<file path="src/rtl/lc3b_types.sv">
// Shared type definitions for the LC-3b datapath blocks.
package lc3b_types;

  // Memory access unit control states
  typedef enum logic [1:0] {
    ST_IDLE   = 2'd0,
    ST_ACCESS = 2'd1,
    ST_DONE   = 2'd2,
    ST_FAULT  = 2'd3
  } mau_state_e;

  // Width of a memory access
  typedef enum logic {
    SZ_BYTE = 1'b0,
    SZ_WORD = 1'b1
  } access_size_e;

  // Width of the timeout counter (covers TIMEOUT up to 65535)
  localparam int MAU_CNT_W = 16;

  // A word access must start on lane 0; byte accesses may use any lane
  function automatic logic mau_misaligned(input access_size_e size, input logic lane_nonzero);
    return (size == SZ_WORD) && lane_nonzero;
  endfunction

endpackage

</file>
<file path="src/rtl/mau_lane_align.sv">
// Byte-lane steering: store replication/mask generation and load select/extend.
module mau_lane_align
  import lc3b_types::*;
#(
  parameter int DATA_W = 16
) (
  input  logic [$clog2(DATA_W/8)-1:0] st_lane,
  input  access_size_e                st_size,
  input  logic [DATA_W-1:0]           st_data_i,
  output logic [DATA_W-1:0]           st_data_o,
  output logic [DATA_W/8-1:0]         st_mask_o,
  input  logic [$clog2(DATA_W/8)-1:0] ld_lane,
  input  access_size_e                ld_size,
  input  logic                        ld_signed,
  input  logic [DATA_W-1:0]           ld_data_i,
  output logic [DATA_W-1:0]           ld_data_o
);

  localparam int LANES = DATA_W / 8;

  logic [DATA_W-1:0] ld_shift_s;
  logic [7:0]        ld_byte_s;

  // Store path: byte data goes on every lane, mask enables only the addressed lane
  always_comb begin
    if (st_size == SZ_WORD) begin
      st_data_o = st_data_i;
      st_mask_o = {LANES{1'b1}};
    end else begin
      st_data_o = {LANES{st_data_i[7:0]}};
      st_mask_o = LANES'(1'b1) << st_lane;
    end
  end

  // Load path: shift the addressed lane down to bit 0, then zero/sign extend bytes
  always_comb begin
    ld_shift_s = ld_data_i >> {ld_lane, 3'b000};
    ld_byte_s  = ld_shift_s[7:0];
    if (ld_size == SZ_WORD) begin
      ld_data_o = ld_data_i;
    end else if (ld_signed && ld_byte_s[7]) begin
      ld_data_o = {{(DATA_W-8){1'b1}}, ld_byte_s};
    end else begin
      ld_data_o = {{(DATA_W-8){1'b0}}, ld_byte_s};
    end
  end

endmodule

</file>
<file path="src/rtl/mem_access_unit.sv">
// Memory access unit: MAR/MDR based load/store sequencer with alignment and timeout faults.
module mem_access_unit
  import lc3b_types::*;
#(
  parameter int DATA_W  = 16,
  parameter int ADDR_W  = 16,
  parameter int TIMEOUT = 255
) (
  input  logic                clk,
  input  logic                rst_n,
  input  logic                req_valid,
  output logic                req_ready,
  input  logic                req_write,
  input  logic                req_size,
  input  logic                req_signed,
  input  logic [ADDR_W-1:0]   req_addr,
  input  logic [DATA_W-1:0]   req_wdata,
  output logic                done,
  output logic                err,
  output logic [DATA_W-1:0]   rdata,
  output logic                mem_read,
  output logic                mem_write,
  output logic [DATA_W/8-1:0] mem_wmask,
  output logic [ADDR_W-1:0]   mem_address,
  output logic [DATA_W-1:0]   mem_wdata,
  input  logic                mem_resp,
  input  logic [DATA_W-1:0]   mem_rdata
);

  localparam int LANES  = DATA_W / 8;
  localparam int LANE_W = $clog2(LANES);
  localparam logic [MAU_CNT_W-1:0] CNT_LIMIT = MAU_CNT_W'(TIMEOUT - 1);

  mau_state_e           state_q, state_d;
  logic [ADDR_W-1:0]    mar_q, mar_d;
  logic [DATA_W-1:0]    mdr_q, mdr_d;
  logic                 wr_q, wr_d;
  access_size_e         size_q, size_d;
  logic                 sgn_q, sgn_d;
  logic [MAU_CNT_W-1:0] cnt_q, cnt_d;
  logic                 mem_read_q, mem_read_d;
  logic                 mem_write_q, mem_write_d;
  logic [LANES-1:0]     wmask_q, wmask_d;
  logic [DATA_W-1:0]    rdata_q, rdata_d;
  logic                 done_q, done_d;
  logic                 err_q, err_d;

  logic [DATA_W-1:0]    st_data_s;
  logic [LANES-1:0]     st_mask_s;
  logic [DATA_W-1:0]    ld_data_s;
  logic                 misaligned_s;

  mau_lane_align #(.DATA_W(DATA_W)) u_lane_align (
    .st_lane   (req_addr[LANE_W-1:0]),
    .st_size   (access_size_e'(req_size)),
    .st_data_i (req_wdata),
    .st_data_o (st_data_s),
    .st_mask_o (st_mask_s),
    .ld_lane   (mar_q[LANE_W-1:0]),
    .ld_size   (size_q),
    .ld_signed (sgn_q),
    .ld_data_i (mem_rdata),
    .ld_data_o (ld_data_s)
  );

  assign misaligned_s = mau_misaligned(access_size_e'(req_size),
                                       req_addr[LANE_W-1:0] != {LANE_W{1'b0}});

  // Next-state and next-output logic; strobes/done/err are pulses, everything else holds
  always_comb begin
    state_d     = state_q;
    mar_d       = mar_q;
    mdr_d       = mdr_q;
    wr_d        = wr_q;
    size_d      = size_q;
    sgn_d       = sgn_q;
    cnt_d       = cnt_q;
    mem_read_d  = 1'b0;
    mem_write_d = 1'b0;
    wmask_d     = wmask_q;
    rdata_d     = rdata_q;
    done_d      = 1'b0;
    err_d       = 1'b0;
    case (state_q)
      ST_IDLE: begin
        if (req_valid) begin
          mar_d  = req_addr;
          mdr_d  = st_data_s;
          wr_d   = req_write;
          size_d = access_size_e'(req_size);
          sgn_d  = req_signed;
          cnt_d  = {MAU_CNT_W{1'b0}};
          if (misaligned_s) begin
            state_d = ST_FAULT;
            wmask_d = {LANES{1'b0}};
            done_d  = 1'b1;
            err_d   = 1'b1;
          end else begin
            state_d     = ST_ACCESS;
            mem_read_d  = ~req_write;
            mem_write_d = req_write;
            wmask_d     = req_write ? st_mask_s : {LANES{1'b0}};
          end
        end else begin
          state_d = ST_IDLE;
        end
      end
      ST_ACCESS: begin
        // A response arriving on the final counted cycle still completes normally
        if (mem_resp) begin
          state_d = ST_DONE;
          done_d  = 1'b1;
          if (!wr_q) begin
            mdr_d   = mem_rdata;
            rdata_d = ld_data_s;
          end else begin
            mdr_d = mdr_q;
          end
        end else if (cnt_q == CNT_LIMIT) begin
          state_d = ST_FAULT;
          done_d  = 1'b1;
          err_d   = 1'b1;
        end else begin
          cnt_d       = cnt_q + 16'd1;
          mem_read_d  = ~wr_q;
          mem_write_d = wr_q;
        end
      end
      ST_DONE: begin
        state_d = ST_IDLE;
      end
      ST_FAULT: begin
        state_d = ST_IDLE;
      end
      default: begin
        state_d = ST_IDLE;
      end
    endcase
  end

  // State and output registers with synchronous active-low reset
  always_ff @(posedge clk) begin
    if (!rst_n) begin
      state_q     <= ST_IDLE;
      mar_q       <= {ADDR_W{1'b0}};
      mdr_q       <= {DATA_W{1'b0}};
      wr_q        <= 1'b0;
      size_q      <= SZ_BYTE;
      sgn_q       <= 1'b0;
      cnt_q       <= {MAU_CNT_W{1'b0}};
      mem_read_q  <= 1'b0;
      mem_write_q <= 1'b0;
      wmask_q     <= {LANES{1'b0}};
      rdata_q     <= {DATA_W{1'b0}};
      done_q      <= 1'b0;
      err_q       <= 1'b0;
    end else begin
      state_q     <= state_d;
      mar_q       <= mar_d;
      mdr_q       <= mdr_d;
      wr_q        <= wr_d;
      size_q      <= size_d;
      sgn_q       <= sgn_d;
      cnt_q       <= cnt_d;
      mem_read_q  <= mem_read_d;
      mem_write_q <= mem_write_d;
      wmask_q     <= wmask_d;
      rdata_q     <= rdata_d;
      done_q      <= done_d;
      err_q       <= err_d;
    end
  end

  assign req_ready   = (state_q == ST_IDLE);
  assign done        = done_q;
  assign err         = err_q;
  assign rdata       = rdata_q;
  assign mem_read    = mem_read_q;
  assign mem_write   = mem_write_q;
  assign mem_wmask   = wmask_q;
  assign mem_address = mar_q;
  assign mem_wdata   = mdr_q;

endmodule

</file>
<file path="config.mk">
export PLATFORM = ihp-sg13g2
export DESIGN_NAME = mem_access_unit
export DESIGN_NICKNAME = d
export VERILOG_FILES = /design/src/rtl/lc3b_types.sv /design/src/rtl/mau_lane_align.sv /design/src/rtl/mem_access_unit.sv
export SDC_FILE = /design/constraint.sdc
export NUM_CORES = 1
export LEC_CHECK = 0
export CAP_MARGIN = 10
export CORE_ASPECT_RATIO = 1.75
export CORE_UTILIZATION = 50
export DETAILED_ROUTE_END_ITERATION = 8
export DONT_BUFFER_PORTS = 1
export GPL_ROUTABILITY_DRIVEN = 1
export PLACE_DENSITY = 0.71
export SKIP_LAST_GASP = 1
export SYNTH_ARGS = -nofsm -noshare
export SYNTH_HDL_FRONTEND = slang
export SYNTH_HIERARCHICAL = 1
export SYNTH_SLANG_ARGS = --single-unit
</file>
<file path="constraint.sdc">
create_clock -name clk -period 2.5 [get_ports clk]
set_clock_uncertainty 0.1 [all_clocks]
set_input_delay 0.5 -clock clk [delete_from_list [all_inputs] [get_ports clk]]
set_output_delay 0.5 -clock clk [all_outputs]
set_load 0.02 [all_outputs]
</file>
After elaboration in Yosys (flattened, before gate mapping)
Index checks and enable logic that the tools add are counted.
{"block": "word_totals", "reg_bits": 75, "latch_bits": 0, "mem_bits_rw": 0, "rom_bits": 0, "inputBits": 55, "output_inout_bits": 55, "wordCells": 73, "n_memories": 0}
{"block": "op_classes", "n_addsub": 1, "n_mul": 0, "div": 0, "n_lt_le_gt_ge": 0, "eq_ne": 10, "n_shift": 2, "muxes": 36, "bitwise_logic": 2, "n_reduce_logical": 9}
{"cell": "$mux 16", "count": 9}
{"cell": "$pmux 16 s2", "count": 2}
{"cell": "$add 16x1->16 const B", "count": 1}
{"cell": "$eq 16x8->1 const B", "count": 1}
{"cell": "$shr 16x4->8", "count": 1}
{"cell": "$mux 2", "count": 7}
{"cell": "$mux 1", "count": 13}
{"cell": "$ne 2x2->1 const B", "count": 5}
{"cell": "$pmux 1 s2", "count": 4}
{"cell": "$reduce_and 4->1", "count": 2}
{"cell": "$pmux 2 s3", "count": 1}
{"cell": "$eq 2x2->1 const B", "count": 2}
{"cell": "$ne 3x3->1 const B", "count": 1}
{"cell": "$reduce_and 3->1", "count": 1}
{"cell": "$eq 2x1->1 const B", "count": 1}
{"cell": "$logic_and 1x1->1", "count": 2}
{"cell": "$logic_not 2->1", "count": 1}
{"cell": "$not 1->1", "count": 2}
{"cell": "$reduce_and 2->1", "count": 1}
{"cell": "$reduce_bool 2->1", "count": 1}
{"cell": "$reduce_or 2->1", "count": 1}
{"cell": "$shl 1x1->2 const A", "count": 1}

Longest topological paths before layout
Gate-level depths: netlist of the first run.
{"block": "logic_depth", "ltp_word": 4, "mapped_depth": 6, "depth_no_buf": 5}

Hierarchy
The synthesis of the first run kept the hierarchy.
{"module": "mem_access_unit", "instances": 1, "cells_per_inst": 374, "area_each_um2": 6428.3}
{"module": "mau_lane_align", "instances": 1, "cells_per_inst": 44, "area_each_um2": 596.9}

Worst setup path before layout of the first run
OpenSTA, ideal clock, no wires.
{"block": "synth_timing", "path_kind": "input-to-reg", "start": "input port mem_resp", "end": "register cnt_q[15]", "setup_ps": 118, "arrival_ps": 1150, "required_ps": 2282, "slack_ps": 1132, "path_stages": 5, "path_buffers": 0, "path_cell_list": "inv_1 -> a21oi_1 -> nor4_2 -> nand3_1 -> mux2_1"}
{"block": "synth_via", "elab_chain_cells": 2}
{"item": "from (decl)", "line": "mem_access_unit.sv:26", "text": "input logic mem_resp,"}
{"item": "$ne 2x2->1 (no source line)"}
{"item": "$reduce_and 4->1 (no source line)"}
{"item": "to (signal assigned)", "line": "mem_access_unit.sv:150", "text": "cnt_q <= {MAU_CNT_W{1'b0}};"}
{"item": "to (signal assigned)", "line": "mem_access_unit.sv:164", "text": "cnt_q <= cnt_d;"}
{"item": "to (decl)", "line": "mem_access_unit.sv:40", "text": "logic [MAU_CNT_W-1:0] cnt_q, cnt_d;"}
Every way passes these cells.
A chain may end at the register's enable or synchronous reset.

Final worst setup path of the first run
{"block": "layout_timing", "start": "register state_q[0]", "end": "register mdr_q[2], in the netlist mem_wdata[2]"}
{"block": "layout_via", "elab_chain_cells": 3, "word_cells_on_any_way": 8, "classes_between": "eq/ne: 4; mux: 1; reduce/logical: 3"}
{"item": "from (decl)", "line": "mem_access_unit.sv:34", "text": "mau_state_e state_q, state_d;"}
{"item": "from (signal assigned)", "line": "mem_access_unit.sv:158", "text": "state_q <= state_d;"}
{"item": "$logic_not 2->1 (*)"}
{"item": "via req_ready", "line": "mem_access_unit.sv:12", "text": "output logic req_ready,"}
{"item": "$ne 2x2->1 (no source line) / $reduce_bool 2->1 (equally long branches)"}
{"item": "$reduce_and 4->1 (no source line)"}
{"item": "to (signal assigned)", "line": "mem_access_unit.sv:146", "text": "mdr_q <= {DATA_W{1'b0}};"}
{"item": "to (signal assigned)", "line": "mem_access_unit.sv:160", "text": "mdr_q <= mdr_d;"}
{"item": "to (decl)", "line": "mem_access_unit.sv:36", "text": "logic [DATA_W-1:0] mdr_q, mdr_d;"}
The timed path passes the listed nets; every way through them passes the cells marked *.

==> impl_metrics.tcl, run 1 <==
set metrics [dict create \
    status "complete, but fails checks" \
    violations "fanout limit" \
    fin_total_pwr_mw 3.32 \
    hold_class "flip-flop to flip-flop" \
    route.detailed.drc 0 \
    cts_setup_buffers 0 \
    cts_buffers 17 \
    netlist_instances 418 \
    finalHoldViolations 0 \
    regToRegStartpoint "state_q[0]$_SDFFE_PN0P_" \
    grt_antenna_before_repair 0 \
    num-nets-final 560 \
    drtIter0Drc 181 \
    crit_chain "nor2_1 > nand2_1 > nand2b_1 > buf_1 > buf_1 > nor2_1 > nor3_1" \
    holdPathEnd "sgn_q$_SDFFE_PN0P_" \
    min_from "sgn_q$_SDFFE_PN0P_" \
    drtPass1Iterations 4 \
    path_class "flip-flop to flip-flop" \
    powerDensity_nw_per_um2 402 \
    die_w_um 125 \
    cp.arrival_ns 1.83 \
    hold_slack_ns 0.213 \
    cp_num_buf_inv 2 \
    overflow 0 \
    ys_seq_elements 75 \
    grt_usage_pct 8.40 \
    tritoncts "done" \
    switching_share_pct 17.1 \
    die-area_um2 23900 \
    instances_no_fill 508 \
    ant_nets 0 \
    whs_path_depth 2 \
    htreeDepth 4 \
    die_y_um 192 \
    num_tap_cells 0 \
    diodes 0 \
    maxSlewHeadroom_pct 86.3 \
    clock-sinks 75 \
    setup_tns_ns 0 \
    p_clk_share_pct 40.7 \
    p_int_mw 2.75 \
    path_clk_slew_ns 0.03 \
    final_cell_mix "75 x dfrbpq_1, 75 x tiehi, 67 x nand2_1" \
    slowest_delay_ns 0.30 \
    cts.hold.buffers_added 0 \
    ys_types 31 \
    coreArea_um2 13800 \
    slew_viol_final 0 \
    ys.flop_type "dfrbpq_1" \
    setup_violations 0 \
    clockBufferDepth 2 \
    combinationalPowerShare_pct 6.1 \
    worst_setup_path_end_kind "flip-flop" \
    worstMarginPinSlew_ns 0.344 \
    maxCapViolCount 0 \
    cts-resized-gates 0 \
    rsz0062_at_grt "no" \
    regToRegEndpoint "mem_wdata[2]$_SDFFE_PN0P_" \
    start_kind "flip-flop" \
    wirelength_um 14000 \
    syn_area_um2 7030 \
    grt_pass1_wl_um 21300 \
    synth-seq-area-share_pct 52.3 \
    crit_required_ns 2.55 \
    place.gp.congestion 0.539 \
    p_switching_uw 568 \
    start_util_pct 50.8 \
    p_leak_nw 389 \
    area_delta_synth_final_pct 17.5 \
    wl_per_cell_um 27.6 \
    dpl.cell_count 486 \
    yosysWarnings 4 \
    avgSynthCellArea_um2 16.8 \
    rr_worst_depth 7 \
    placementRows 41 \
    cp_max_fo 8 \
    dp_hpwl_um 11600 \
    portBuffers 0 \
    reg2reg_slack_ns 0.72 \
    seqPwrFrac_pct 53.1 \
    viasPerCell 5.94 \
    drive_gt1_share_pct 4.33 \
    drv_fanout 1 \
    final_critical_path_setup_slack_ns 0.724 \
    ctsRootBufferMaster "buf_8" \
    insertion_delay_ns 0.29 \
    vias 3020 \
    timing.fmax_ghz 0.563 \
    critPathSlowestCell "nand2_1" \
    cp_top_family "simple AND/OR/NAND/NOR gates" \
    peakVddDrop_mv 2.26 \
    min_period_ns 1.78 \
    post-place-ws_ns 0.780 \
    ios 110 \
    fin_crit_sh_pct 71.0 \
    grt_pass1_vias 2955 \
    grt_max_degree 17 \
]
-- how the worst max path moves through the flow --
stage / start / endpoint / slack [ns] / depth (start not counted)
2_1_floorplan: mem_resp / cnt_q[15]$_SDFFE_PN0P_ / 1.13 / 5
3_3_place_gp: mem_resp / rdata[12]$_SDFFE_PN0P_ / 0.85 / 7
3_5_place_dp: state_q[0]$_SDFFE_PN0P_ / mem_wdata[2]$_SDFFE_PN0P_ / 0.78 / 7
4_1_cts: state_q[0]$_SDFFE_PN0P_ / mem_wdata[11]$_SDFFE_PN0P_ / 0.74 / 7
5_1_grt: state_q[0]$_SDFFE_PN0P_ / mem_wdata[2]$_SDFFE_PN0P_ / 0.57 / 7
6_report: state_q[0]$_SDFFE_PN0P_ / mem_wdata[2]$_SDFFE_PN0P_ / 0.72 / 7
-- stage by stage --
step	utilization, %	area [um^2]
after floorplan	-	7560
final	59.6	8250
after global placement	54.0	7480
after CTS	59.6	8250
after global routing	59.6	8250
after detailed placement	54.0	7480
-- cell families after synthesis --
logic type                Yosys count  share of synthesized area, %
other                               1                         0.103
and+or+nand+nor                   199                          23.9
xor gates and xnor gates           13                          2.69
buffers and inverters              40                          4.57
AOI/OAI and AO/OA                  57                          7.90
muxes                              33                          8.52
DFF                                75                          52.3
-- state kept, by name, summed over array words and instances, names as in the netlist, 2 cells and up --
name / count
cnt_q: 16
mem_address: 16
mem_wdata: 16
mem_wmask: 2
rdata: 16
state_q: 2
-- layer usage --
layer	up-vias	GRT usage [%]	wire, um
Metal4	0	0.221	286
Metal5	-	0	0
Metal2	1407	24.6	8460
Metal1	1557	-	-
Metal3	56	10.7	5300
-- power groups by stage --
stage | sequential, mW | combinational, mW | clock, mW
after CTS | 1.77 | 0.202 | 1.37
after global routing | 1.77 | 0.228 | 1.42
final | 1.76 | 0.204 | 1.35
after floorplan | 1.76 | 0.170 | 0
after global placement | 1.78 | 0.194 | 0
after detailed placement | 1.78 | 0.200 | 0
-- final cells by class --
cell class	count	area [um^2]
fillers	751	5580
flip-flops and latches	75	3670
multi-input cells	302	3020
clock buffers	17	749
tie cells	75	544
repair buffers	26	191
inverters	8	43.5
clock inverters	5	27.2
-- cell usage after synthesis, types with 2 or more instances --
library cell,instances,area share [%]
a21oi_1,41,5.3
nand3b_1,2,0.36
xor2_1,5,1.0
nand3_1,7,0.90
nand2b_1,22,2.8
inv_1,8,0.62
buf_8,2,0.67
nor2b_1,21,2.7
nor4_1,6,0.93
nor3_1,22,2.8
buf_2,3,0.39
nand2_1,67,6.9
buf_1,26,2.7
o21ai_1,5,0.65
a22oi_1,2,0.31
and4_1,2,0.41
nand4_1,4,0.62
or2_1,3,0.39
mux2_1,33,8.5
xnor2_1,8,1.7
dfrbpq_1,75,52
nor2_1,38,3.9
a21o_1,8,1.4
-- tightest hold or removal path, cell delays in order, from the launching register on --
cell and delay (ns):
dfrbpq_1 0.19, nand2_1 0.04, a21oi_1 0.05
(Power assumes the default switching activity.)
==> inputs of run 2 (changes only) <==
--- a/config.mk
+++ b/config.mk
@@ -5,13 +5,14 @@
 export SDC_FILE = /design/constraint.sdc
 export NUM_CORES = 1
 export LEC_CHECK = 0
+export ABC_AREA = 1
 export CAP_MARGIN = 10
 export CORE_ASPECT_RATIO = 1.75
 export CORE_UTILIZATION = 50
 export DETAILED_ROUTE_END_ITERATION = 8
 export DONT_BUFFER_PORTS = 1
 export GPL_ROUTABILITY_DRIVEN = 1
-export PLACE_DENSITY = 0.71
+export PLACE_DENSITY = 0.73
 export SKIP_LAST_GASP = 1
 export SYNTH_ARGS = -nofsm -noshare
 export SYNTH_HDL_FRONTEND = slang
==> constraint.sdc (replaced) <==
create_clock -name clk -period 1.49 [get_ports clk]
set_clock_uncertainty 0.1 [all_clocks]
set_input_delay 0.298 -clock clk [delete_from_list [all_inputs] [get_ports clk]]
set_output_delay 0.298 -clock clk [all_outputs]
set_load 0.02 [all_outputs]
==> run 2 against run 1 <==
Clock power is 69% higher. The flow finishes with violations (hold timing, fanout limit). Critical endpoint is now cnt_q[13]$_SDFFE_PN0P_. Global-route usage is 0.56 points higher. Highest routed layer unchanged. Largest cell class unchanged. Final cell count is 11% higher. Critical path depth increased by 3. Critical path type unchanged.
==> impl_metrics.tcl, run 2 <==
set metrics [dict create \
    wirelength_um 14900 \
    fin_total_pwr_mw 5.68 \
    min_period_ns 1.36 \
    peakVddDrop_mv 6.57 \
    synthMostInstantiatedCell "a21oi_1" \
    grt_pass1_vias 3062 \
    maxSlewHeadroom_pct 88.3 \
    ios 110 \
    ys.flop_type "dfrbpq_1" \
    syn_area_um2 6910 \
    route.detailed.drc 0 \
    grt_usage_pct 8.95 \
    ant_nets 0 \
    final_cell_mix "77 x a21oi_1, 75 x dfrbpq_1, 75 x tiehi" \
    dp_hpwl_um 11800 \
    insertion_delay_ns 0.29 \
    die_w_um 124 \
    num-nets-final 614 \
    final_common_cell "a21oi_1" \
    synthTopCellsByArea "dfrbpq_1 53%, a21oi_1 10%, o21ai_1 8.0%" \
    avgSynthCellArea_um2 15.0 \
    rr_worst_depth 10 \
    wl_metal3_um 5660 \
    vias 3214 \
    p_clk_share_pct 40.1 \
    wl_per_cell_um 26.5 \
    path_clk_slew_ns 0.03 \
    worst_setup_path_end_kind "flip-flop" \
    grt_max_degree 47 \
    status "complete, but fails checks" \
    seqPwrFrac_pct 53.6 \
    ys_top_cells_by_count "77 x a21oi_1, 75 x dfrbpq_1, 66 x inv_1" \
    drive_gt1_share_pct 6.05 \
    die-area_um2 23600 \
    hold_slack_ns -0.000935 \
    drtPass1Iterations 4 \
    crit_required_ns 1.57 \
    yosysWarnings 4 \
    tritoncts "done" \
    path_class "flip-flop to flip-flop" \
    setup_tns_ns 0 \
    cp_max_fo 5 \
    area_delta_synth_final_pct 19.9 \
    cp.arrival_ns 1.44 \
    p_int_mw 4.64 \
    diodes 0 \
    htreeDepth 4 \
    cts_buffers 17 \
    clockBufferDepth 2 \
    drtIter0Drc 210 \
    slew_viol_final 0 \
    start_kind "flip-flop" \
    drv_fanout 1 \
    timing.fmax_ghz 0.735 \
    ys_types 26 \
    grt_pass1_wl_um 22500 \
    grt_antenna_before_repair 0 \
    rsz0062_at_grt "no" \
    num_tap_cells 0 \
    instances_no_fill 562 \
    place.gp.congestion 0.542 \
    fin_crit_sh_pct 91.3 \
    start_util_pct 51.8 \
    setup_violations 0 \
    combinationalPowerShare_pct 6.3 \
    viasPerCell 5.72 \
    netlist_instances 460 \
    ys_seq_elements 75 \
    die_y_um 191 \
    p_leak_nw 357 \
    violations "hold timing, fanout limit" \
    switching_share_pct 18.2 \
    coreArea_um2 13400 \
    dpl.cell_count 533 \
    portBuffers 0 \
    powerDensity_nw_per_um2 685 \
    p_switching_mw 1.03 \
    finalHoldViolations 2 \
    whs_path_depth 2 \
    synth-seq-area-share_pct 53.2 \
    overflow 0 \
    metal4WireLength_um 644 \
    maxCapViolCount 0 \
    fill_cells 717 \
    hold_class "input port to flip-flop" \
    worstMarginPinSlew_ns 0.293 \
    wl_metal2_um 8600 \
    ctsRootBufferMaster "buf_8" \
    highest_layer "Metal4" \
    synth_area_leader_cell "dfrbpq_1" \
    clock-sinks 75 \
    synth_top_area_share_pct 53.2 \
    placementRows 40 \
]
[run 2: changes by cell type after synthesis, sizes merged, moves of 8 or more]
cell / change
a21o: -8
inv: +62
nand2b: -19
o21ai: +56
mux2: -25
xnor2: -8
a21oi: +35
nand2: -11
nor2: -12
nor3: -9
[run 2: metal layers]
metal   up-vias  GRT usage, %
Metal2     1416          25.7
Metal1     1689             -
Metal4        0         0.100
Metal5        -             0
Metal3      109          11.9
[run 2: worst max-delay path: stages, from the launching register on]
cell and delay (ns):
dfrbpq_1 0.23, nand2_2 0.09, nor3_2 0.14, nand4_1 0.13, buf_4 0.11, inv_2 0.04, nand3_1 0.14, nor2_2 0.12
nand2_1 0.07, nand2_1 0.04, nor2_1 0.04
[run 2: what timing repair did]
| action | CTS | global route |
|---|---|---|
| hold buffers | 4 | 0 |
| endpoints found under the hold margin | 4 | 0 |
| setup endpoints to repair | 0 | 7 |
| setup buffers | 0 | 3 |
| gates resized for setup | 0 | 1 |
[run 2: path summary, 6_finish.rpt]
path	startpoint	endpoint	slack, ns
setup reg to reg	cnt_q[0]$_SDFFE_PN0P_	cnt_q[13]$_SDFFE_PN0P_	0.13
hold / removal	rst_n	sgn_q$_SDFFE_PN0P_	-0.0009
hold reg to reg	sgn_q$_SDFFE_PN0P_	sgn_q$_SDFFE_PN0P_	0.19
setup / recovery	cnt_q[0]$_SDFFE_PN0P_	cnt_q[13]$_SDFFE_PN0P_	0.13
[run 2: cells by family after synthesis]
| group | share of synthesized area, % |
|---|---|
| buf+inv | 9.53 |
| flops | 53.2 |
| compound gates | 19.4 |
| simple gates | 15.7 |
| mux | 2.10 |
| other cells | 0.105 |
[run 2: power groups by stage]
stage / clock network (mW) / logic [mW] / registers (mW)
floorplan: 0 / 0.281 / 3.04
global placement: 0 / 0.328 / 3.07
detailed placement: 0 / 0.339 / 3.07
CTS: 2.31 / 0.353 / 3.05
global route: 2.40 / 0.407 / 3.06
finish: 2.28 / 0.356 / 3.04
[run 2: final cells by class]
class / count / area (um^2) / area share (%)
inverter: 70 / 392 / 4.73
clock buffer: 17 / 749 / 9.05
timing repair buffer: 38 / 319 / 3.85
clock inverter: 5 / 27.2 / 0.329
multi-input combinational: 282 / 2580 / 31.1
tie: 75 / 544 / 6.57
sequential: 75 / 3670 / 44.3
[run 2: per-stage QoR]
step	cell area (um^2)	utilization [%]	worst slack (ns)
floorplan	7450	-	0.277
global placement	7410	55.5	0.0906
detailed placement	7410	55.5	0.0339
CTS	8250	61.8	0.0136
global route	8280	62.0	0.00602
finish	8280	62.0	0.129
==> inputs of run 3 (changes only) <==
--- a/config.mk
+++ b/config.mk
@@ -8,6 +8,7 @@
 export ABC_AREA = 1
 export CAP_MARGIN = 10
 export CORE_ASPECT_RATIO = 1.75
+export CORE_MARGIN = 25
 export CORE_UTILIZATION = 50
 export DETAILED_ROUTE_END_ITERATION = 8
 export DONT_BUFFER_PORTS = 1
==> run 3 against run 2 <==
The flow still finishes with violations (hold timing, fanout limit). First-iteration DRC count rose by 2.4%. Die area rose by 21%. Final cell count fell by 1.1%. Global-route usage fell by 1.4 points. Cell area fell by 0.99%. Non-clock buffer count fell by 6. Worst hold slack barely moved. Fmax rose by 0.83%. Count of clock-buffer cells in the layout did not move.
==> impl_metrics.tcl, run 3 (synthesis gave the netlist of run 2 again) <==
set metrics [dict create \
    status "complete, but fails checks" \
    violations "hold timing, fanout limit" \
    slowest_delay_ns 0.20 \
    regArea_um2 3670 \
    viasPerCell 5.79 \
    die-area_um2 28500 \
    grt_usage_pct 7.51 \
    crit_chain "nand2_1 > nor3_1 > nand2_1 > nand2_1 > nand2_2 > buf_2 > nand4_1 > nand2_1 > nand2_1 > nor2b_1" \
    critPathSlowestCell "dfrbpq_1" \
    worst_setup_path_end_kind "flip-flop" \
    vias 3221 \
    switching_share_pct 18.2 \
    whs_path_depth 2 \
    clockBufferDepth 2 \
    grt_pass1_wl_um 22800 \
    final_common_cell "a21oi_1" \
    grt_pass1_vias 3053 \
    ant_nets 0 \
    diodes 0 \
    drtPass1Iterations 4 \
    start_util_pct 51.8 \
    p_switching_mw 1.03 \
    wl_per_cell_um 27.7 \
    cts_buffers 17 \
    place.gp.congestion 0.578 \
    cpMostUsedCell "nand2_1" \
    slew_viol_final 0 \
    cp.depth 10 \
    hold_class "input port to flip-flop" \
    timing.fmax_ghz 0.741 \
    ios 110 \
    area_delta_synth_final_pct 18.7 \
    powerDensity_nw_per_um2 691 \
    cp_top_family "simple AND/OR/NAND/NOR gates" \
    p_clk_share_pct 40.1 \
    dp_hpwl_um 12700 \
    portBuffers 0 \
    path_class "flip-flop to flip-flop" \
    fill_cells 703 \
    drv_fanout 1 \
    combinationalPowerShare_pct 6.1 \
    path_clk_slew_ns 0.03 \
    drtIter0Drc 215 \
    num-nets-final 608 \
    worstMarginPinSlew_ns 0.295 \
    placementRows 40 \
    min_period_ns 1.35 \
    coreArea_um2 13400 \
    setup_tns_ns 0 \
    start_kind "flip-flop" \
    fin_total_pwr_mw 5.67 \
    seqPwrFrac_pct 53.8 \
    htreeDepth 4 \
    cp_max_fo 7 \
    maxSlewHeadroom_pct 88.2 \
    peakVddDrop_mv 4.10 \
    multi_input_area_um2 2570 \
    p_int_mw 4.64 \
    rr_worst_depth 10 \
    p_leak_nw 367 \
    clock-sinks 75 \
    die_y_um 206 \
    cts.hold.buffers_added 0 \
    hold_slack_ns -0.000660 \
    die_w_um 139 \
    route.detailed.drc 0 \
    tritoncts "done" \
    grt_antenna_before_repair 0 \
    maxCapViolCount 0 \
    rsz0062_at_grt "no" \
    wirelength_um 15400 \
    crit_required_ns 1.57 \
    num_tap_cells 0 \
    fin_crit_sh_pct 90.6 \
    cp_num_buf_inv 1 \
    insertion_delay_ns 0.29 \
    overflow 0 \
    cp.arrival_ns 1.43 \
    setup_violations 0 \
    drive_gt1_share_pct 6.29 \
    final_cell_mix "77 x a21oi_1, 75 x dfrbpq_1, 75 x tiehi" \
    finalHoldViolations 1 \
    ctsRootBufferMaster "buf_8" \
    grt_max_degree 54 \
]
[run 3: layout make-up]
class	count	area share, %
Clock buffer	17	9.14
Clock inverter	5	0.332
Inverter	70	4.78
Multi-Input combinational cell	282	31.4
Sequential cell	75	44.8
Tie cell	75	6.64
Timing Repair Buffer	32	2.94
[run 3: worst paths after layout]
kind / from / slack [ns] / end
setup reg to reg: cnt_q[4]$_SDFFE_PN0P_ / 0.14 / cnt_q[15]$_SDFFE_PN0P_
hold / removal: rst_n / -0.0007 / rdata[13]$_SDFFE_PN0P_
setup / recovery: cnt_q[4]$_SDFFE_PN0P_ / 0.14 / cnt_q[15]$_SDFFE_PN0P_
hold reg to reg: sgn_q$_SDFFE_PN0P_ / 0.20 / sgn_q$_SDFFE_PN0P_
[run 3: through the flow]
stage	area [um^2]	instances	worst slack (ns)	util, %	hold WS, ns
2_1_floorplan	7450	534	0.277	-	0.166
3_3_place_gp	7400	532	0.0529	55.4	0.183
3_5_place_dp	7400	532	0.00561	55.4	0.194
4_1_cts	8190	555	0.107	61.3	0.00554
5_1_grt	8200	556	0.0127	61.4	0.00773
6_report	8200	556	0.140	61.4	-0.000660
[run 3: per-layer routing]
| layer | vias to the layer above | track usage [%] | wire length (um) |
|---|---|---|---|
| Metal5 | - | 0 | 0 |
| Metal4 | 0 | 0 | 462 |
| Metal3 | 85 | 10.4 | 6260 |
| Metal2 | 1462 | 20.8 | 8690 |
| Metal1 | 1674 | - | - |
[run 3: power groups by stage]
stage / registers (mW) / clock network (mW) / logic [mW]
after floorplan: 3.04 / 0 / 0.281
after global placement: 3.08 / 0 / 0.326
after detailed placement: 3.08 / 0 / 0.337
after CTS: 3.06 / 2.30 / 0.341
after global routing: 3.06 / 2.38 / 0.394
final: 3.05 / 2.27 / 0.346
[run 3: what timing repair did]
item,CTS,global route
pin swaps,1,1
cloned,0,0
gates resized for setup,0,2
endpoints found under the setup margin,2,3
setup buffers,1,1
